--- config.mk ---
export PLATFORM = asap7
export DESIGN_NAME = fifo_wr_arbiter
export DESIGN_NICKNAME = d
export VERILOG_FILES = /design/src/rtl/fifo_arb_pkg.sv /design/src/rtl/fifo_wr_arbiter_rr.sv /design/src/rtl/fifo_wr_arbiter.sv
export SDC_FILE = /design/constraint.sdc
export NUM_CORES = 1
export LEC_CHECK = 0
export BUFFER_PORTS_ARGS = -buffer_cell BUFx2_ASAP7_75t_R
export CAP_MARGIN = 40
export CORE_UTILIZATION = 40
export CORNER = BC
export CTS_CLUSTER_SIZE = 40
export DETAILED_ROUTE_END_ITERATION = 7
export GPL_TIMING_DRIVEN = 0
export PLACE_DENSITY_LB_ADDON = 0.08
export SLEW_MARGIN = 10
export SYNTH_ARGS = -nofsm -noshare
export SYNTH_HDL_FRONTEND = slang
export SYNTH_SLANG_ARGS = --single-unit
export TNS_END_PERCENT = 30
--- constraint.sdc ---
# times in ps, capacitances in fF
create_clock -name i_Clk -period 500 [get_ports i_Clk]
set_clock_uncertainty 20 [all_clocks]
set_input_delay 25 -clock i_Clk [delete_from_list [all_inputs] [get_ports i_Clk]]
set_output_delay 25 -clock i_Clk [all_outputs]
set_load 2 [all_outputs]
--- src/rtl/fifo_arb_pkg.sv ---
// Shared constants and helpers for the FIFO write-port arbiter.
// Optional build macro: FIFO_ARB_TAG_EN (source index prepended to write data).
package fifo_arb_pkg;

    localparam int MAX_REQ = 16;
    localparam int PTR_W   = 4;

    function automatic int idx_w(input int n);
        return (n > 1) ? $clog2(n) : 1;
    endfunction

    // First set bit of req in the order ptr, ptr+1, ... wrapping at n.
    function automatic logic [PTR_W-1:0] rr_search(
        input logic [MAX_REQ-1:0] req,
        input logic [PTR_W-1:0]   ptr,
        input int                 n
    );
        logic [PTR_W-1:0] pick;
        int               k;
        pick = ptr;
        for (int i = MAX_REQ - 1; i >= 0; i--) begin
            if (i < n) begin
                k = int'(ptr) + i;
                if (k >= n) k = k - n;
                if (req[k]) pick = PTR_W'(k);
            end
        end
        return pick;
    endfunction

endpackage

--- src/rtl/fifo_wr_arbiter_rr.sv ---
// Combinational round-robin pick over the occupied holding registers.
// Optional build macro: none here (see FIFO_ARB_TAG_EN in the top).
module rr_arbiter
    import fifo_arb_pkg::*;
#(
    parameter  int NUM_REQ = 4,
    localparam int IDX_W   = idx_w(NUM_REQ)
) (
    input  logic [NUM_REQ-1:0] req,
    input  logic [IDX_W-1:0]   ptr,
    output logic [NUM_REQ-1:0] grant_oh,
    output logic [IDX_W-1:0]   grant_idx,
    output logic               any_grant
);

    logic [MAX_REQ-1:0] req_ext;
    logic [PTR_W-1:0]   pick;

    always_comb begin
        req_ext                = '0;
        req_ext[NUM_REQ-1:0]   = req;
        pick                   = rr_search(req_ext, PTR_W'(ptr), NUM_REQ);
        any_grant              = |req;
        grant_idx              = IDX_W'(pick);
        grant_oh               = '0;
        for (int i = 0; i < NUM_REQ; i++) begin
            grant_oh[i] = any_grant && (pick == PTR_W'(i));
        end
    end

endmodule

--- src/rtl/fifo_wr_arbiter.sv ---
// Round-robin sharing of one FIFO write port between NUM_REQ producers.
// Optional build macro: FIFO_ARB_TAG_EN -> o_Wr_Data = {grant_idx, data}.
module fifo_wr_arbiter
    import fifo_arb_pkg::*;
#(
    parameter  int NUM_REQ = 4,
    parameter  int WIDTH   = 8,
    localparam int IDX_W   = idx_w(NUM_REQ),
`ifdef FIFO_ARB_TAG_EN
    localparam int WR_W    = WIDTH + IDX_W
`else
    localparam int WR_W    = WIDTH
`endif
) (
    input  logic                     i_Clk,
    input  logic                     i_Rst_L,
    input  logic [NUM_REQ-1:0]       i_Req_DV,
    input  logic [NUM_REQ*WIDTH-1:0] i_Req_Data,
    output logic [NUM_REQ-1:0]       o_Req_Ready,
    output logic                     o_Wr_DV,
    output logic [WR_W-1:0]          o_Wr_Data,
    input  logic                     i_Full,
    input  logic                     i_AF_Flag,
    output logic [IDX_W-1:0]         o_Grant_Idx,
    output logic                     o_Busy
);

    logic [NUM_REQ-1:0] hold_vld;
    logic [WIDTH-1:0]   hold_data [NUM_REQ];
    logic [IDX_W-1:0]   ptr;
    logic [IDX_W-1:0]   ptr_nxt;
    logic               can_wr;
    logic [NUM_REQ-1:0] arb_req;
    logic [NUM_REQ-1:0] grant_oh;
    logic [IDX_W-1:0]   grant_idx;
    logic               any_grant;
    logic [WR_W-1:0]    wr_word;

    // AF blocks a second write while the first is still invisible to the flags.
    assign can_wr  = !i_Full && !(i_AF_Flag && o_Wr_DV);
    assign arb_req = hold_vld & {NUM_REQ{can_wr}};

    rr_arbiter #(
        .NUM_REQ   (NUM_REQ)
    ) u_rr (
        .req       (arb_req),
        .ptr       (ptr),
        .grant_oh  (grant_oh),
        .grant_idx (grant_idx),
        .any_grant (any_grant)
    );

    always_comb begin
        wr_word = '0;
`ifdef FIFO_ARB_TAG_EN
        wr_word = {grant_idx, hold_data[grant_idx]};
`else
        wr_word = hold_data[grant_idx];
`endif
        if (grant_idx == IDX_W'(NUM_REQ - 1)) begin
            ptr_nxt = '0;
        end else begin
            ptr_nxt = grant_idx + IDX_W'(1);
        end
    end

    always_ff @(posedge i_Clk or negedge i_Rst_L) begin
        if (!i_Rst_L) begin
            hold_vld <= '0;
            for (int n = 0; n < NUM_REQ; n++) begin
                hold_data[n] <= '0;
            end
        end else begin
            for (int n = 0; n < NUM_REQ; n++) begin
                if (grant_oh[n]) begin
                    hold_vld[n] <= 1'b0;
                end else if (i_Req_DV[n] && !hold_vld[n]) begin
                    hold_vld[n]  <= 1'b1;
                    hold_data[n] <= i_Req_Data[n*WIDTH +: WIDTH];
                end
            end
        end
    end

    always_ff @(posedge i_Clk or negedge i_Rst_L) begin
        if (!i_Rst_L) begin
            o_Wr_DV     <= 1'b0;
            o_Wr_Data   <= '0;
            o_Grant_Idx <= '0;
            ptr         <= '0;
        end else begin
            o_Wr_DV <= any_grant;
            if (any_grant) begin
                o_Wr_Data   <= wr_word;
                o_Grant_Idx <= grant_idx;
                ptr         <= ptr_nxt;
            end
        end
    end

    assign o_Req_Ready = ~hold_vld;
    assign o_Busy      = |hold_vld;

endmodule

--- asap7_excerpts/config.mk ---
# Some lines of asap7/config.mk
# The design's config.mk overrides what is set with ?=.
export DONT_USE_CELLS          = *x1p*_ASAP7* *xp*_ASAP7*
export DONT_USE_CELLS          += SDF* ICG*
export PLACE_DENSITY ?= 0.60
export MIN_ROUTING_LAYER       ?= M2
export MIN_CLK_ROUTING_LAYER   ?= M4
export MAX_ROUTING_LAYER       ?= M7
--- asap7_excerpts/tech.lef ---
# Some lines of asap7/lef/asap7_tech_1x_201209.lef
LAYER M1
  TYPE ROUTING ;
  DIRECTION VERTICAL ;
  PITCH 0.036 ;
  WIDTH 0.018 ;
END M1
LAYER M2
  TYPE ROUTING ;
  DIRECTION HORIZONTAL ;
  WIDTH 0.018 ;
  PITCH 0.045 0.036 ;
END M2
LAYER M3
  TYPE ROUTING ;
  DIRECTION VERTICAL ;
  PITCH 0.036 ;
  WIDTH 0.018 ;
END M3
LAYER M4
  TYPE ROUTING ;
  DIRECTION HORIZONTAL ;
  PITCH 0.048 ;
  WIDTH 0.024 ;
END M4
LAYER M5
  TYPE ROUTING ;
  DIRECTION VERTICAL ;
  PITCH 0.048 ;
  WIDTH 0.024 ;
END M5
LAYER M6
  TYPE ROUTING ;
  DIRECTION HORIZONTAL ;
  PITCH 0.064 ;
  WIDTH 0.032 ;
END M6
LAYER M7
  TYPE ROUTING ;
  DIRECTION VERTICAL ;
  PITCH 0.064 ;
  WIDTH 0.032 ;
  TYPE ROUTING ;
  DIRECTION VERTICAL ;
END M7
# Some lines of asap7/lef/asap7sc7p5t_28_R_1x_220121a.lef
SITE asap7sc7p5t
  CLASS CORE ;
  SIZE 0.054 BY 0.270 ;
END asap7sc7p5t
--- asap7_excerpts/setRC.tcl ---
# Some lines of asap7/setRC.tcl
# kohm/um and fF/um, for estimates until the routed wires are extracted.
set_layer_rc -layer M2 -resistance 4.62311E-02 -capacitance 1.84542E-01
set_layer_rc -layer M3 -resistance 3.63251E-02 -capacitance 1.53955E-01
set_layer_rc -layer M4 -resistance 2.03083E-02 -capacitance 1.89434E-01
set_layer_rc -layer M5 -resistance 1.93005E-02 -capacitance 1.71593E-01
set_layer_rc -layer M6 -resistance 1.18619E-02 -capacitance 1.76146E-01
set_layer_rc -layer M7 -resistance 1.25311E-02 -capacitance 1.47030E-01
set_wire_rc -signal -resistance 3.23151E-02 -capacitance 1.73323E-01
set_wire_rc -clock -resistance 5.13971E-02 -capacitance 1.44549E-01
--- asap7_excerpts/cells.lib ---
/* An excerpt, not the whole library; the values are those that the flow read. Cells: for some kinds
   of gate, the type with the most total area after synthesis of run 1. Some cells of the worst
   setup path after layout of run 1 are included. Some of that path's arcs have their delay table,
   with only the index points near the path's slews and loads. Where several tables fit an arc's
   edges, the slowest sets its delay; tables that set no delay on this path are left out. Units and
   nominal conditions, the same in each file, are given once. Other cells, attributes and tables are
   omitted. */
/* asap7/lib/NLDM/asap7sc7p5t_AO_RVT_FF_nldm_211120.lib.gz */
library (asap7sc7p5t_AO_RVT_FF_nldm_211120) {
  delay_model : table_lookup;
  capacitive_load_unit (1,ff);
  leakage_power_unit : "1pW";
  time_unit : "1ps";
  voltage_unit : "1V";
  nom_temperature : 0;
  nom_voltage : 0.77;
  operating_conditions (PVT_0P77V_0C) {
    process : 1;
    temperature : 0;
    voltage : 0.77;
  }
  lu_table_template (delay_template_7x7_x1) {
    variable_1 : input_net_transition;
    variable_2 : total_output_net_capacitance;
  }
  cell (AO221x1_ASAP7_75t_R) {
    area : 0.1458;
    pin (Y) {
      direction : output;
      function : "(A1 * A2) + (B1 * B2) + (C)";
      max_capacitance : 46.08;
      timing () {
        related_pin : "C";
        timing_sense : positive_unate;
        timing_type : combinational;
        when : "(A1 * !A2 * B1 * !B2)";
        cell_fall (delay_template_7x7_x1) {
          index_1 ("5, 10, 20");
          index_2 ("0.72, 1.44");
          values ( \
            "20.9785, 23.5442", \
            "22.1031, 24.6781", \
            "24.3661, 26.9338" \
          );
        }
      }
    }
    pin (A1) {
      direction : input;
      capacitance : 0.524398;
    }
    pin (A2) {
      direction : input;
      capacitance : 0.490212;
    }
    pin (B1) {
      direction : input;
      capacitance : 0.570435;
    }
    pin (B2) {
      direction : input;
      capacitance : 0.537586;
    }
    pin (C) {
      direction : input;
      capacitance : 0.534412;
    }
  }
}
/* asap7/lib/NLDM/asap7sc7p5t_INVBUF_RVT_FF_nldm_220122.lib.gz */
library (asap7sc7p5t_INVBUF_RVT_FF_nldm_211120) {
  lu_table_template (delay_template_7x7_x1) {
    variable_1 : input_net_transition;
    variable_2 : total_output_net_capacitance;
  }
  cell (BUFx6f_ASAP7_75t_R) {
    area : 0.1458;
    pin (Y) {
      direction : output;
      function : "A";
      max_capacitance : 184.32;
      timing () {
        related_pin : "A";
        timing_sense : positive_unate;
        timing_type : combinational;
        cell_fall (delay_template_7x7_x1) {
          index_1 ("5, 10, 20");
          index_2 ("5.76, 11.52, 23.04");
          values ( \
            "13.293, 16.0337, 20.8956", \
            "14.9841, 17.745, 22.5971", \
            "18.0847, 20.795, 25.6444" \
          );
        }
      }
    }
    pin (A) {
      direction : input;
      capacitance : 1.33316;
    }
  }
  cell (INVx2_ASAP7_75t_R) {
    area : 0.05832;
    pin (Y) {
      direction : output;
      function : "!A";
      max_capacitance : 92.16;
      timing () {
        related_pin : "A";
        timing_sense : negative_unate;
        timing_type : combinational;
        cell_fall (delay_template_7x7_x1) {
          index_1 ("40, 80, 160");
          index_2 ("1.44, 2.88");
          values ( \
            "8.81972, 12.6278", \
            "10.8972, 15.9492", \
            "13.0908, 19.7824" \
          );
        }
      }
    }
    pin (A) {
      direction : input;
      capacitance : 1.32045;
    }
  }
}
/* asap7/lib/NLDM/asap7sc7p5t_OA_RVT_FF_nldm_211120.lib.gz */
library (asap7sc7p5t_OA_RVT_FF_nldm_211120) {
  lu_table_template (delay_template_7x7_x1) {
    variable_1 : input_net_transition;
    variable_2 : total_output_net_capacitance;
  }
  cell (OA21x2_ASAP7_75t_R) {
    area : 0.10206;
    leakage_power () {
      value : 118.393;
    }
    pin (Y) {
      direction : output;
      function : "(A1 * B) + (A2 * B)";
      max_capacitance : 92.16;
    }
    pin (A1) {
      direction : input;
      capacitance : 0.618357;
    }
    pin (A2) {
      direction : input;
      capacitance : 0.64849;
    }
    pin (B) {
      direction : input;
      capacitance : 0.636321;
    }
  }
  cell (OAI22x1_ASAP7_75t_R) {
    area : 0.1458;
    pin (Y) {
      direction : output;
      function : "(!A1 * !A2) + (!B1 * !B2)";
      max_capacitance : 46.08;
      timing () {
        related_pin : "A2";
        timing_sense : negative_unate;
        timing_type : combinational;
        when : "(!A1 * B1 * !B2)";
        cell_rise (delay_template_7x7_x1) {
          index_1 ("10, 20");
          index_2 ("0.72, 1.44, 2.88");
          values ( \
            "8.87031, 10.8412, 14.685", \
            "11.1002, 13.6362, 17.8157" \
          );
        }
      }
    }
    pin (A1) {
      direction : input;
      capacitance : 1.19764;
    }
    pin (A2) {
      direction : input;
      capacitance : 1.33519;
    }
    pin (B1) {
      direction : input;
      capacitance : 1.10439;
    }
    pin (B2) {
      direction : input;
      capacitance : 1.24926;
    }
  }
}
/* asap7/lib/NLDM/asap7sc7p5t_SIMPLE_RVT_FF_nldm_211120.lib.gz */
library (asap7sc7p5t_SIMPLE_RVT_FF_nldm_250407) {
  cell (NAND2x1_ASAP7_75t_R) {
    area : 0.08748;
    cell_leakage_power : 73.0228;
    leakage_power () {
      value : 73.0228;
    }
    pin (Y) {
      direction : output;
      function : "(!A) + (!B)";
      max_capacitance : 46.08;
    }
    pin (A) {
      direction : input;
      capacitance : 1.07898;
    }
    pin (B) {
      direction : input;
      capacitance : 1.08055;
    }
  }
}
/* asap7/lib/NLDM/asap7sc7p5t_SEQ_RVT_FF_nldm_220123.lib */
library (asap7sc7p5t_SEQ_RVT_FF_nldm_220123) {
  cell (DFFASRHQNx1_ASAP7_75t_R) {
    area : 0.37908;
    leakage_power () {
      value : 190.671;
    }
    pin (QN) {
      direction : output;
      function : "IQN";
      max_capacitance : 46.08;
    }
    pin (CLK) {
      direction : input;
      capacitance : 0.503152;
    }
    pin (D) {
      direction : input;
      capacitance : 0.623429;
    }
    pin (RESETN) {
      direction : input;
      capacitance : 0.802909;
    }
    pin (SETN) {
      direction : input;
      capacitance : 1.16446;
    }
    ff (IQN,IQNN) {
      clear : "!SETN";
      clocked_on : "CLK";
      next_state : "!D";
      preset : "!RESETN";
    }
  }
}
# Yosys cells after proc, flatten, opt, wreduce, memory -nomap -nowiden

Cells that the tools add are included.

Memory bits (read-only): 0
Memories kept: 0
Bits in registers: 49
Latch bits: 0
Logic and storage cells: 99
Output and inout port bits: 16
Bits in writable memories: 0
Input bits: 40

Div/mod/pow operators: 0
Shift-type cells: 0
Order comparisons: 9
Add/sub/neg operators: 8
Reduce and logical (&&, ||, !) cells: 27
$mul: 0
Mux-type cells: 32
Bitwise gates (word level): 7
Eq/ne operators: 4

Operators with widths:

| cell                                                                | count |
|---|---|
| < comparator 32 x 6 -> 1 bit (second input constant)                | 4 |
| 2-to-1 mux 32 bit                                                   | 4 |
| greater-or-equal comparator 32 x 4 -> 1 bit (second input constant) | 3 |
| subtractor 32 x 4 -> 32 bit (second input constant)                 | 3 |
| binary-select mux 1 bit (select 4 bit)                              | 4 |
| binary-select mux 8 bit (select 2 bit)                              | 1 |
| 2-to-1 mux 1 bit                                                    | 16 |
| 2-to-1 mux 4 bit                                                    | 4 |
| 2-to-1 mux 8 bit                                                    | 2 |
| logical AND 1 bit                                                   | 10 |
| equality test 4 x 2 -> 1 bit (second input constant)                | 2 |
| AND reduction 2 bit                                                 | 4 |
| nonzero test 2 bit                                                  | 4 |
| OR reduction 4 bit                                                  | 2 |
| adder 2 x 2 -> 3 bit (second input constant)                        | 2 |
| zero test 1 bit                                                     | 6 |
| AND 4 bit                                                           | 1 |
| equality test 4 x 1 -> 1 bit (second input constant)                | 1 |
| zero test 4 bit                                                     | 1 |
| NOT 1 bit                                                           | 4 |
| NOT 4 bit                                                           | 1 |
| subtractor 2 x 3 -> 4 bit (second input constant)                   | 1 |
| adder 2 x 1 -> 3 bit (second input constant)                        | 1 |
| greater-or-equal comparator 2 x 3 -> 1 bit (second input constant)  | 1 |
| other kinds (5)                                                     | 5 |

# Longest topological paths before layout

Gate-level depths: netlist of run 1.

Depth in word-level cells: 15
Depth in mapped cells: 10
Gate-level depth less buffers: 7

# Modules after synthesis

Synthesis of run 1 repeated with hierarchy kept, for this count alone.

Cell total of the unflattened synthesis: 286
Area total of the unflattened synthesis: 38.856 um^2

Modules (own cells, without submodules):

| module          | area an instance (um^2) | sequential area each (um^2) | cells an instance | times used |
|---|---|---|---|---|
| fifo_wr_arbiter | 35.692                  | 18.575                      | 254               | 1 |
| rr_arbiter      | 3.164                   | 0.000                       | 32                | 1 |

# Worst setup path after synthesis of run 1

No wires, ideal clock.

Kind: register to register
Start point: register hold_vld[3]
End point: register o_Wr_Data[2]
Path slack: 243.9 ps
Clock period less this slack: 256.1 ps
Path buffers: 2
Cell stages (with the launch flop): 10
Data required time: 465.3 ps
Arrival time: 221.3 ps
Library setup time: 14.7 ps
Cells stage by stage: DFFASRHQNx1 INVx2 OA211x2 OA21x2 AO221x1 BUFx6f OR2x2 BUFx6f OAI22x1 OA31x2

Cells in the longest elaborated chain, start to end: 12
Elaborated cells between the ends (all ways): 22
Classes of those cells: mux: 19; bitwise: 2; reduce/logical: 1

Ends and longest elaborated chain:

| item                                                | line                  | RTL |
|---|---|---|
| from (decl)                                         | fifo_wr_arbiter.sv:28 | `logic [NUM_REQ-1:0] hold_vld;` |
| from (signal assigned)                              | fifo_wr_arbiter.sv:69 | `hold_vld <= '0;` |
| from (signal, indexed assignment)                   | fifo_wr_arbiter.sv:76 | `hold_vld[n] <= 1'b0;` |
| from (signal, indexed assignment)                   | fifo_wr_arbiter.sv:78 | `hold_vld[n] <= 1'b1;` |
| AND 4 bit (*)                                       | fifo_wr_arbiter.sv:41 | `assign arb_req = hold_vld & {NUM_REQ{can_wr}};` |
| binary-select mux 1 bit (select 4 bit)              | fifo_arb_pkg.sv:25    | `if (req[k]) pick = PTR_W'(k);` |
| 2-to-1 mux 1 bit (not written as such) (2 in a row) | fifo_arb_pkg.sv:25    |  |
| 2-to-1 mux 4 bit (4 in a row)                       | fifo_arb_pkg.sv:25    |  |
| NOT 2 -> 3 bit (not written as such)                | fifo_wr_arbiter.sv:58 | `wr_word = hold_data[grant_idx];` |
| binary-select mux 8 bit (select 2 bit)              | fifo_wr_arbiter.sv:58 |  |
| 2-to-1 mux 8 bit (not written as such) (2 in a row) | fifo_wr_arbiter.sv:58 |  |
| to (signal assigned)                                | fifo_wr_arbiter.sv:94 | `o_Wr_Data <= wr_word;` |
| to (decl)                                           | fifo_wr_arbiter.sv:21 | `output logic [WR_W-1:0] o_Wr_Data,` |

Mark *: on every way between the ends. The rest lies on a longest branch, timed or not. The select of a mux whose other input is x is not followed.
A chain may end at the register's enable or synchronous reset.

# Worst setup path after layout of run 1

Ends and elaborated chain as after synthesis.

# The excerpt's cells in the synthesized netlist of run 1

Instances and area:

| cell type                     | count | area of all instances (um^2) |
|---|---|---|
| DFFASRHQNx1                   | 49    | 18.575 |
| NAND2x1                       | 55    | 4.811 |
| OA21x2                        | 38    | 3.878 |
| BUFx6f                        | 5     | 0.729 |
| OAI22x1                       | 4     | 0.583 |
| AO221x1                       | 2     | 0.292 |
| INVx2                         | 4     | 0.233 |
| types not in the excerpt (24) | 83    | 8.048 |
| total                         | 240   | 37.150 |

# Cell delays on the worst setup path of the routed design of run 1

With extracted wires. A load is pins plus wire; the timer also models wire resistance, so a delay can differ from the table's value at that load.

Kind: register to register
Launch clock arrival: 40.7 ps

Arc by arc:

| cell type   | pins      | transitions  | wire delay to the input (ps) | input transition (ps) | output load (fF) | cell delay (ps) | output arrival (ps) |
|---|---|---|---|---|---|---|---|
| DFFASRHQNx1 | CLK -> QN | rise -> rise | 0.0                          | 31.2                  | 6.98             | 65.7            | 106.4 |
| INVx2       | A -> Y    | rise -> fall | 0.5                          | 52.1                  | 2.67             | 13.0            | 119.9 |
| OA211x2     | C -> Y    | fall -> fall | 0.1                          | 17.0                  | 0.65             | 29.4            | 149.4 |
| OA21x2      | A1 -> Y   | fall -> fall | 0.0                          | 9.2                   | 1.83             | 18.4            | 167.9 |
| AO221x1     | C -> Y    | fall -> fall | 0.3                          | 9.3                   | 1.42             | 24.4            | 192.5 |
| BUFx6f      | A -> Y    | fall -> fall | 0.1                          | 12.5                  | 10.59            | 17.1            | 209.8 |
| OR2x2       | B -> Y    | fall -> fall | 1.3                          | 14.5                  | 1.38             | 18.9            | 230.0 |
| BUFx6f      | A -> Y    | fall -> fall | 0.1                          | 7.9                   | 6.87             | 14.4            | 244.5 |
| OAI22x1     | A2 -> Y   | fall -> rise | 1.2                          | 10.4                  | 1.48             | 11.0            | 256.7 |
| OA31x2      | A3 -> Y   | rise -> rise | 0.2                          | 21.6                  | 0.66             | 21.3            | 278.2 |

Arrival time: 278.3 ps
Data required time: 509.1 ps
Path slack: 230.8 ps

==> impl_metrics.json, run 1 <==
{
  "routed_wirelength_um": 807,
  "final_max_slew_viol_count": 0,
  "yosysTopAreaCell": "DFFASRHQNx1",
  "nets": 499,
  "wl_m3_um": 405,
  "p_per_area_mw_per_mm2": 16400,
  "cp_top_family": "compound AO/OA/AOI/OAI gates",
  "clkPwrFrac_pct": 8.3,
  "dp_hpwl_um": 564,
  "p_int_uw": 554,
  "outcome": "complete, but fails checks",
  "ys_ff_latch": 49,
  "critical_path_buf_inv_count": 3,
  "gp_congestion": 0.548,
  "fp-row-count": 35,
  "switchingPower_uw": 330,
  "combPwrFrac_pct": 56.4,
  "area_delta_synth_final_pct": 45.2,
  "cts_sinks": 49,
  "yosysTopAreaCellShare_pct": 50.0,
  "crit_path_end_kind": "flip-flop",
  "tightest_slew_ps": 170,
  "avgSynthCellArea_um2": 0.155,
  "num_antenna_cells": 0,
  "clkTransAtPathRegs_ps": 31,
  "cts-root-buf": "BUFx2",
  "cts_tree": "done",
  "r2r_end": "o_Wr_Data[2]$_DFFE_PN0P_",
  "start_util_pct": 41.1,
  "die_h_um": 11.6,
  "ant_nets": 0,
  "track_usage_pct": 7.74,
  "grt_pass1_wl_mm": 1.36,
  "violations": "negative hold slack",
  "place_area_um2": 45.3,
  "path_cells": "INVx2, OA211x2, OA21x2, AO221x1, BUFx6f, OR2x2, BUFx6f, OAI22x1, OA31x2",
  "die_w_um": 11.6,
  "ctsHtreeMaxLevel": 2,
  "drv_cap": 0,
  "synth.most_common_cell": "NAND2x1",
  "core_um2": 90.3,
  "grt_max_degree": 50,
  "post_drt_wl_per_cell_um": 1.52,
  "max-slew-margin-rel_pct": 46.7,
  "synth_commonest_cells": "55 x NAND2x1, 49 x DFFASRHQNx1, 38 x OA21x2",
  "vias": 3018,
  "ir_worst_vdd_uv": 4010,
  "setup-tns-final_ps": 0,
  "period_share_pct": 53.8,
  "layout-drive-gt1-share_pct": 53.5,
  "clk_latency_ps": 42,
  "synthCells": 240,
  "drc": 0,
  "wl_m4_um": 57,
  "nFillCells": 535,
  "path_common_cell": "BUFx6f",
  "p_seq_share_pct": 35.4,
  "vias_per_cell": 5.69,
  "clk_path_buf_depth": 2,
  "final_area_um2": 53.9,
  "ys_warn_count": 1,
  "cp_slowest_cell": "DFFASRHQNx1",
  "worstPathRequired_ps": 509,
  "die-area_um2": 135,
  "yosysSeqAreaShare_pct": 50.0,
  "cts_resized": 0,
  "hold_class": "in2async",
  "cp-start-kind": "flip-flop",
  "max_stage_delay_ps": 66,
  "first_pass_iters": 4,
  "grt-ovfl-total": 0,
  "numCtsBuffers": 5,
  "ys.flop_type": "DFFASRHQNx1",
  "crit_fanout": 9,
  "synthArstFlopShare_pct": 100,
  "reg2reg_depth": 9,
  "drt_iter0_drc": 44,
  "whs_ps": -2.62,
  "finalHoldViolations": 3,
  "rrSetupSlack_ps": 231,
  "first_global_vias": 2995,
  "p_leak_nw": 26.6,
  "finalSetupViolCount": 0,
  "fmaxAchievable_ghz": 3.71,
  "ios": 56,
  "reg2reg_from": "hold_vld[3]$_DFFE_PN0P_",
  "period_needed_ps": 269,
  "io_buffers": 55,
  "p_sw_share_pct": 37.3,
  "yosys-top-cells-area": "DFFASRHQNx1 50%, NAND2x1 13%, OA21x2 10%",
  "crit_type": "reg2reg",
  "synthDistinctLibCells": 31,
  "drt-m2-wl_um": 313,
  "rsz0062_at_grt": "false",
  "highest-signal-layer": "M5",
  "synth_area_um2": 37.2,
  "critPathArrivalTime_ps": 278
}
==> stage by stage <==
stage	util, %	std cells	setup WS, ps	total power [mW]
finish	59.7	530	231	0.884
global route	59.7	530	224	0.917
CTS	59.2	524	232	0.885
detailed placement	50.2	413	238	0.745
global placement	50.2	413	237	0.744
floorplan	-	288	244	0.672
==> per-layer routing <==
layer | vias to the layer above | GRT usage, %
M7 | - | 0
M2 | 1629 | 17.2
M1 | 1203 | -
M3 | 150 | 16.2
M5 | 0 | 2.36
M4 | 36 | 2.07
M6 | 0 | 0
==> layout by cell type, fill, tap and decap left out, drive strengths merged, types with 3 or more instances in the layout <==
| cell type | count |
|---|---|
| AO32 | 6 |
| TIEHI | 49 |
| BUF | 184 |
| OA21 | 38 |
| OA211 | 5 |
| OA22 | 3 |
| AND3 | 4 |
| AOI21 | 6 |
| OAI22 | 4 |
| DFFASRHQN | 49 |
| AO21 | 14 |
| NAND2 | 55 |
| INV | 25 |
==> worst register-to-register path: stages (launching register included) <==
cell,delay (ps)
DFFASRHQNx1,66
INVx2,13
OA211x2,29
OA21x2,19
AO221x1,25
BUFx6f,17
OR2x2,20
BUFx6f,15
OAI22x1,12
OA31x2,22
==> what timing repair did <==
| action | 4_1_cts | 5_1_grt |
|---|---|---|
| setup endpoints to repair | 0 | 0 |
| setup buffers | 0 | 0 |
| hold buffers | 103 | 6 |
| hold endpoints to repair | 85 | 18 |
==> cells by family after synthesis <==
| family | after synthesis | share of synthesized area (%) |
|---|---|---|
| flip-flops | 49 | 50.0 |
| buffers and inverters | 37 | 6.79 |
| AO/OA/AOI/OAI | 88 | 27.7 |
| AND/OR/NAND/NOR | 65 | 15.4 |
| other | 1 | 0.118 |
==> final cells by class <==
class                      instances  area, µm²  share of cell area, %
tie                               49       2.14                   3.97
buffer                            13       1.33                   2.46
sequential                        49       18.6                   34.4
clock buffer                       7      0.612                   1.14
inverter                          24       1.20                   2.22
multi-input combinational        153       16.0                   29.7
timing repair buffer             164       12.0                   22.2
clock inverter                     1     0.0729                  0.135
tap                               70       2.04                   3.78
==> sequential cells by signal (all words and copies together), names as in the netlist <==
signal	count
hold_data	32
hold_vld	4
o_Grant_Idx	2
o_Wr_DV	1
o_Wr_Data	8
ptr	2
==> power groups by stage <==
stage               combinational [mW]  sequential (mW)  clock, mW
floorplan                        0.359            0.313          0
global placement                 0.425            0.319          0
detailed placement               0.427            0.318          0
CTS                              0.497            0.313     0.0742
global route                     0.521            0.318     0.0787
finish                           0.498            0.313     0.0731
==> worst max-delay path by stage <==
stage / from / to / cells after the start
after CTS: hold_vld[3]$_DFFE_PN0P_ / o_Wr_Data[2]$_DFFE_PN0P_ / 9
after global routing: hold_vld[3]$_DFFE_PN0P_ / o_Wr_Data[2]$_DFFE_PN0P_ / 9
after floorplan: hold_vld[3]$_DFFE_PN0P_ / o_Wr_Data[2]$_DFFE_PN0P_ / 9
after detailed placement: hold_vld[1]$_DFFE_PN0P_ / o_Wr_Data[2]$_DFFE_PN0P_ / 9
final: hold_vld[3]$_DFFE_PN0P_ / o_Wr_Data[2]$_DFFE_PN0P_ / 9
after global placement: hold_vld[1]$_DFFE_PN0P_ / o_Wr_Data[2]$_DFFE_PN0P_ / 9
Power figures use the tool's default switching activity.
==> run 2: changes to the inputs <==
--- a/config.mk
+++ b/config.mk
@@ -5,6 +5,7 @@
 export SDC_FILE = /design/constraint.sdc
 export NUM_CORES = 1
 export LEC_CHECK = 0
+export ABC_AREA = 1
 export BUFFER_PORTS_ARGS = -buffer_cell BUFx2_ASAP7_75t_R
 export CAP_MARGIN = 40
 export CORE_UTILIZATION = 40
==> constraint.sdc (replaced) <==
# times in ps, capacitances in fF
create_clock -name i_Clk -period 220 [get_ports i_Clk]
set_clock_uncertainty 20 [all_clocks]
set_input_delay 11 -clock i_Clk [delete_from_list [all_inputs] [get_ports i_Clk]]
set_output_delay 11 -clock i_Clk [all_outputs]
set_load 2 [all_outputs]
==> run 2 against run 1 <==
Against the previous run: utilization up 1.4 points; clock power rose to 2.7 times the previous value; global-route usage up 0.23 points; sequential share of layout area down 7.6 points; the run ends with negative hold slack, negative setup slack unresolved; wire length up 33%; die area up 21%; combinational power rose to 4.4 times the previous value; critical endpoint is now o_Wr_Data[1]$_DFFE_PN0P_; cell count up 28%; maximum frequency down 2.4%; cell area up 28%; power rose to 3.5 times the previous value; largest power group unchanged.
==> impl_metrics.json, run 2 <==
{
  "layout-drive-gt1-share_pct": 45.0,
  "yosys-top-cells-area": "DFFASRHQNx1 40%, NAND3x1 8.6%, OAI21x1 8.5%",
  "path_cells": "INVx3, AOI21x1, BUFx6f, NAND3x1, AO21x1, AND2x4, INVx3, OAI21x1, BUFx3, NAND3x1, AOI21x1, OAI21x1, NAND2x2",
  "io_buffers": 55,
  "die-area_um2": 164,
  "grt-ovfl-total": 0,
  "drc": 0,
  "ant_nets": 0,
  "grt_max_degree": 50,
  "combPwrFrac_pct": 71.0,
  "largest_register_ffs": 32,
  "grt_pass1_wl_mm": 1.71,
  "period_share_pct": 125,
  "die_h_um": 12.8,
  "synthDistinctLibCells": 26,
  "first_global_vias": 3739,
  "gp_congestion": 0.523,
  "setup-tns-final_ps": -721,
  "worstPathRequired_ps": 231,
  "num_antenna_cells": 0,
  "crit_cells": 13,
  "layout_commonest_cell": "BUFx2",
  "nFillCells": 654,
  "p_int_mw": 1.62,
  "cp_top_family": "compound AO/OA/AOI/OAI gates",
  "final_max_slew_viol_count": 0,
  "rsz0062_at_grt": "true",
  "cp-start-kind": "flip-flop",
  "hold_class": "in2async",
  "area_delta_synth_final_pct": 48.6,
  "max_stage_delay_ps": 52,
  "drt_iter0_drc": 81,
  "dp_hpwl_um": 709,
  "layout_common_cells": "205 x BUFx2, 49 x DFFASRHQNx1, 49 x TIEHIx1",
  "fmaxAchievable_ghz": 3.63,
  "ys.flop_type": "DFFASRHQNx1",
  "cts_tree": "done",
  "ios": 56,
  "vias": 3814,
  "max-slew-margin-rel_pct": 48.1,
  "drv_cap": 0,
  "clk_latency_ps": 45,
  "yosysTopAreaCellShare_pct": 39.9,
  "numCtsBuffers": 5,
  "core_um2": 113,
  "crit_type": "reg2reg",
  "cp_slowest_cell": "DFFASRHQNx1",
  "dp_cells": 515,
  "critPathArrivalTime_ps": 287,
  "setup_slack_ps": -55.7,
  "clkPwrFrac_pct": 6.4,
  "p_seq_share_pct": 22.7,
  "synthArstFlopShare_pct": 100,
  "largestRegisters": "hold_data x32, o_Wr_Data x8, hold_vld x4",
  "critical_path_buf_inv_count": 4,
  "ir_worst_vdd_uv": 18100,
  "routed_wirelength_mm": 1.08,
  "switchingPower_mw": 1.46,
  "clk_path_buf_depth": 2,
  "synthCells": 334,
  "whs_ps": -2.15,
  "ys_ff_latch": 49,
  "p_per_area_mw_per_mm2": 44400,
  "first_pass_iters": 3,
  "post_drt_wl_per_cell_um": 1.59,
  "ys_warn_count": 1,
  "cts_sinks": 49,
  "violations": "negative hold slack, negative setup slack",
  "regMostFlops": "hold_data",
  "synth_commonest_cells": "51 x INVx1, 49 x DFFASRHQNx1, 42 x NOR2x1",
  "fin_cells": 678,
  "track_usage_pct": 7.97,
  "p_sw_share_pct": 47.4,
  "finalSetupViolCount": 16,
  "vias_per_cell": 5.63,
  "crit_path_end_kind": "flip-flop",
  "crit_fanout": 8,
  "cts-root-buf": "BUFx4",
  "synth.most_common_cell": "INVx1",
  "outcome": "complete, but fails checks",
  "clkTransAtPathRegs_ps": 22,
  "p_leak_nw": 34.6,
  "yosysSeqAreaShare_pct": 39.9,
  "yosysTopAreaCell": "DFFASRHQNx1",
  "reg2reg_depth": 13,
  "avgSynthCellArea_um2": 0.139,
  "ctsHtreeMaxLevel": 2,
  "rrSetupSlack_ps": -56,
  "nets": 639,
  "die_w_um": 12.8,
  "synth_area_um2": 46.6,
  "tightest_slew_ps": 166,
  "period_needed_ps": 276,
  "fp-row-count": 39,
  "finalHoldViolations": 9,
  "start_util_pct": 41.2
}
## run 2: through the flow
stage | area (µm²) | total power, mW | setup WS [ps] | utilization (%) | hold WS (ps)
6_report | 69.2 | 3.07 | -55.7 | 61.2 | -2.15
3_3_place_gp | 55.5 | 2.42 | -75.7 | 49.0 | 5.67
2_1_floorplan | 49.2 | 2.20 | -55.7 | - | -25.9
5_1_grt | 69.2 | 3.19 | -64.3 | 61.2 | 0.000354
3_5_place_dp | 55.5 | 2.43 | -76.9 | 49.0 | 5.85
4_1_cts | 66.3 | 3.01 | -53.6 | 58.6 | -8.17
## run 2: path summary, 6_finish.rpt
path | start | end
min in group i_Clk | i_Req_DV[2] | hold_data[9]$_DFFE_PN0P_
hold / removal | i_Rst_L | hold_data[29]$_DFFE_PN0P_
setup reg to reg | o_Wr_DV$_DFF_PN0_ | o_Wr_Data[1]$_DFFE_PN0P_
max in group asynchronous | i_Rst_L | hold_data[13]$_DFFE_PN0P_
hold reg to reg | o_Grant_Idx[0]$_DFFE_PN0P_ | o_Grant_Idx[0]$_DFFE_PN0P_
setup / recovery | o_Wr_DV$_DFF_PN0_ | o_Wr_Data[1]$_DFFE_PN0P_
## run 2: tightest hold or removal path, cell delays in order
cell and delay [ps]:
BUFx2 10, BUFx2 11, BUFx2 61
## run 2: cells by family (layout without fill, tap and decap cells)
| kind of cell | Yosys count | in the layout | share of synthesized area (%) |
|---|---|---|---|
| buf+inv | 73 | 291 | 9.36 |
| flops | 49 | 49 | 39.9 |
| simple gates | 108 | 108 | 27.2 |
| other cells | 1 | 49 | 0.0939 |
| xor+xnor | 1 | 1 | 0.376 |
| compound gates | 102 | 102 | 23.0 |
## run 2: routing by layer
layer	up-vias	GRT usage, %	wire [µm]	share of wire (%)
M1	1539	-	-	-
M3	152	16.8	561	52
M4	38	2.28	67	6.2
M5	0	2.08	38	3.5
M7	-	0	0	0
M6	0	0	0	0
M2	2085	17.6	408	38
## run 2: area by class of cell
type / instances / area (µm²) / area share, %
Multi-Input combinational cell: 211 / 24.7 / 35.7
Sequential cell: 49 / 18.6 / 26.8
Timing Repair Buffer: 210 / 15.8 / 22.8
Inverter: 55 / 2.60 / 3.75
Tap cell: 78 / 2.27 / 3.29
Buffer: 18 / 2.26 / 3.27
Tie cell: 49 / 2.14 / 3.10
Clock buffer: 6 / 0.685 / 0.990
Clock inverter: 2 / 0.160 / 0.232
## run 2: power groups by stage
stage	clock network (mW)	logic, mW	registers, mW
CTS	0.199	2.12	0.697
finish	0.196	2.18	0.697
global route	0.207	2.28	0.708
global placement	0	1.72	0.705
floorplan	0	1.51	0.696
detailed placement	0	1.73	0.707
## run 2: what timing repair did
action | CTS | global route
pin swaps | 11 | 4
cloned | 1 | 1
setup buffers | 8 | 0
hold endpoints to repair | 81 | 27
hold buffers | 107 | 38
gates resized for setup | 19 | 2
setup endpoints to repair | 16 | 16
==> run 3: changes to the inputs <==
==> constraint.sdc (replaced) <==
# times in ps, capacitances in fF
create_clock -name i_Clk -period 220 [get_ports i_Clk]
set_clock_uncertainty 20 [all_clocks]
set_input_delay 44 -clock i_Clk [delete_from_list [all_inputs] [get_ports i_Clk]]
set_output_delay 44 -clock i_Clk [all_outputs]
set_load 2 [all_outputs]
==> run 3 against run 2 <==
Against the previous run: the run ends with negative setup slack unresolved; power down 7.3%; global-route usage down 0.56 points; die area unchanged; critical endpoint is now o_Wr_Data[0]$_DFFE_PN0P_; largest cell class unchanged; highest routed layer unchanged.
==> impl_metrics.json, run 3 (synthesis gave the netlist of run 2 again) <==
{
  "track_usage_pct": 7.40,
  "die_h_um": 12.8,
  "layout_commonest_cell": "BUFx2",
  "ios": 56,
  "routed_wirelength_um": 959,
  "fp-row-count": 39,
  "layout_common_cells": "100 x BUFx2, 49 x DFFASRHQNx1, 49 x TIEHIx1",
  "first_pass_iters": 3,
  "setup-tns-final_ps": -737,
  "ant_nets": 0,
  "drv_cap": 0,
  "finalSetupViolCount": 17,
  "hold_class": "in2reg",
  "period_needed_ps": 277,
  "ctsHtreeMaxLevel": 2,
  "clk_latency_ps": 44,
  "cts_tree": "done",
  "nFillCells": 659,
  "crit_fanout": 10,
  "layout-drive-gt1-share_pct": 33.3,
  "cts_sinks": 49,
  "multi_input_area_um2": 24.7,
  "critPathArrivalTime_ps": 287,
  "dp_hpwl_um": 709,
  "drt_iter0_drc": 44,
  "largest_register_ffs": 32,
  "period_share_pct": 126,
  "wl_m3_um": 490,
  "p_leak_nw": 30.1,
  "drc": 0,
  "start_util_pct": 41.2,
  "cts-root-buf": "BUFx4",
  "die-area_um2": 164,
  "utilization_pct": 54.4,
  "grt_max_degree": 50,
  "p_per_area_mw_per_mm2": 46300,
  "rsz0062_at_grt": "true",
  "fmaxAchievable_ghz": 3.62,
  "setup_slack_ps": -56.5,
  "crit_path_end_kind": "flip-flop",
  "outcome": "complete, but fails checks",
  "grt-ovfl-total": 0,
  "area_delta_synth_final_pct": 32.2,
  "violations": "negative setup slack",
  "worstPathRequired_ps": 230,
  "nets": 534,
  "regMostFlops": "hold_data",
  "grt_pass1_wl_mm": 1.58,
  "core_um2": 113,
  "finalHoldViolations": 0,
  "numCtsBuffers": 5,
  "max-slew-margin-rel_pct": 47.2,
  "clk_path_buf_depth": 2,
  "crit_type": "reg2reg",
  "num_antenna_cells": 0,
  "drt-m2-wl_um": 377,
  "final_max_slew_viol_count": 0,
  "vias": 3365,
  "largestRegisters": "hold_data x32, o_Wr_Data x8, hold_vld x4",
  "die_w_um": 12.8,
  "cp-start-kind": "flip-flop",
  "io_buffers": 55,
  "first_global_vias": 3314,
  "gp_congestion": 0.523,
  "ir_worst_vdd_uv": 17600,
  "vias_per_cell": 5.87,
  "post_drt_wl_per_cell_um": 1.67,
  "tightest_slew_ps": 169,
  "clkTransAtPathRegs_ps": 22,
  "wl_m4_um": 62,
  "regArea_um2": 18.6
}
run 3: final timing paths:
check,startpoint,end,slack (ps),depth (start not counted)
max reg2reg,o_Wr_DV$_DFF_PN0_,o_Wr_Data[0]$_DFFE_PN0P_,-57,13
min in group asynchronous,i_Rst_L,hold_data[30]$_DFFE_PN0P_,9,1
max,o_Wr_DV$_DFF_PN0_,o_Wr_Data[0]$_DFFE_PN0P_,-57,13
min reg2reg,o_Grant_Idx[0]$_DFFE_PN0P_,o_Grant_Idx[0]$_DFFE_PN0P_,21,1
max in group asynchronous,i_Rst_L,hold_data[8]$_DFFE_PN0P_,137,1
min,i_Req_Data[0],hold_data[24]$_DFFE_PN0P_,2,3
run 3: report_power, final:
part	total, mW	switching (mW)	internal [mW]
registers	0.695	0.130	0.565
clock network	0.194	0.113	0.0806
logic	1.96	1.15	0.809
run 3: area by class of cell:
cell class | count | share of cell area [%]
clock inverters | 2 | 0.261
plain buffers | 18 | 3.67
inverters | 55 | 4.22
multi-input cells | 211 | 40.1
flip-flops and latches | 49 | 30.2
tie cells | 49 | 3.48
well taps | 78 | 3.70
clock buffers | 6 | 1.11
repair buffers | 105 | 13.2
run 3: repair_timing:
item	CTS	global route
pin swaps	11	4
resized for setup	19	2
hold endpoints to repair	32	8
setup buffers	8	0
setup endpoints to repair	17	17
cloned	1	1
hold buffers	32	8
run 3: metal layers:
layer | vias to the layer above | part of all wire [%] | global-route usage [%]
M1 | 1330 | - | -
M2 | 1861 | 39 | 16.5
M3 | 138 | 51 | 15.4
M4 | 36 | 6.5 | 2.28
M5 | 0 | 3.0 | 1.91
M6 | 0 | 0 | 0
M7 | - | 0 | 0
run 3: metrics by stage:
step	setup WS, ps	std cells	total power, mW	hold slack [ps]	area (µm²)
floorplan	-55.7	382	2.20	7.10	49.2
global placement	-83.7	515	2.42	21.0	55.5
detailed placement	-84.8	515	2.43	21.6	55.5
CTS	-53.6	564	2.85	0.866	60.8
global route	-64.6	573	2.97	0.0166	61.5
finish	-56.5	573	2.85	1.55	61.5
run 3: worst max-delay path, stage by stage, from the launching register on:
cell and delay [ps]:
DFFASRHQNx1 52, INVx3 9, AOI21x1 9, BUFx6f 22
NAND3x1 17, AO21x1 17, AND2x4 19, NAND2x1 9
OAI21x1 19, BUFx6f 21, OAI21x1 11, NOR2x1 10
AOI21x1 9, AOI21x1 10
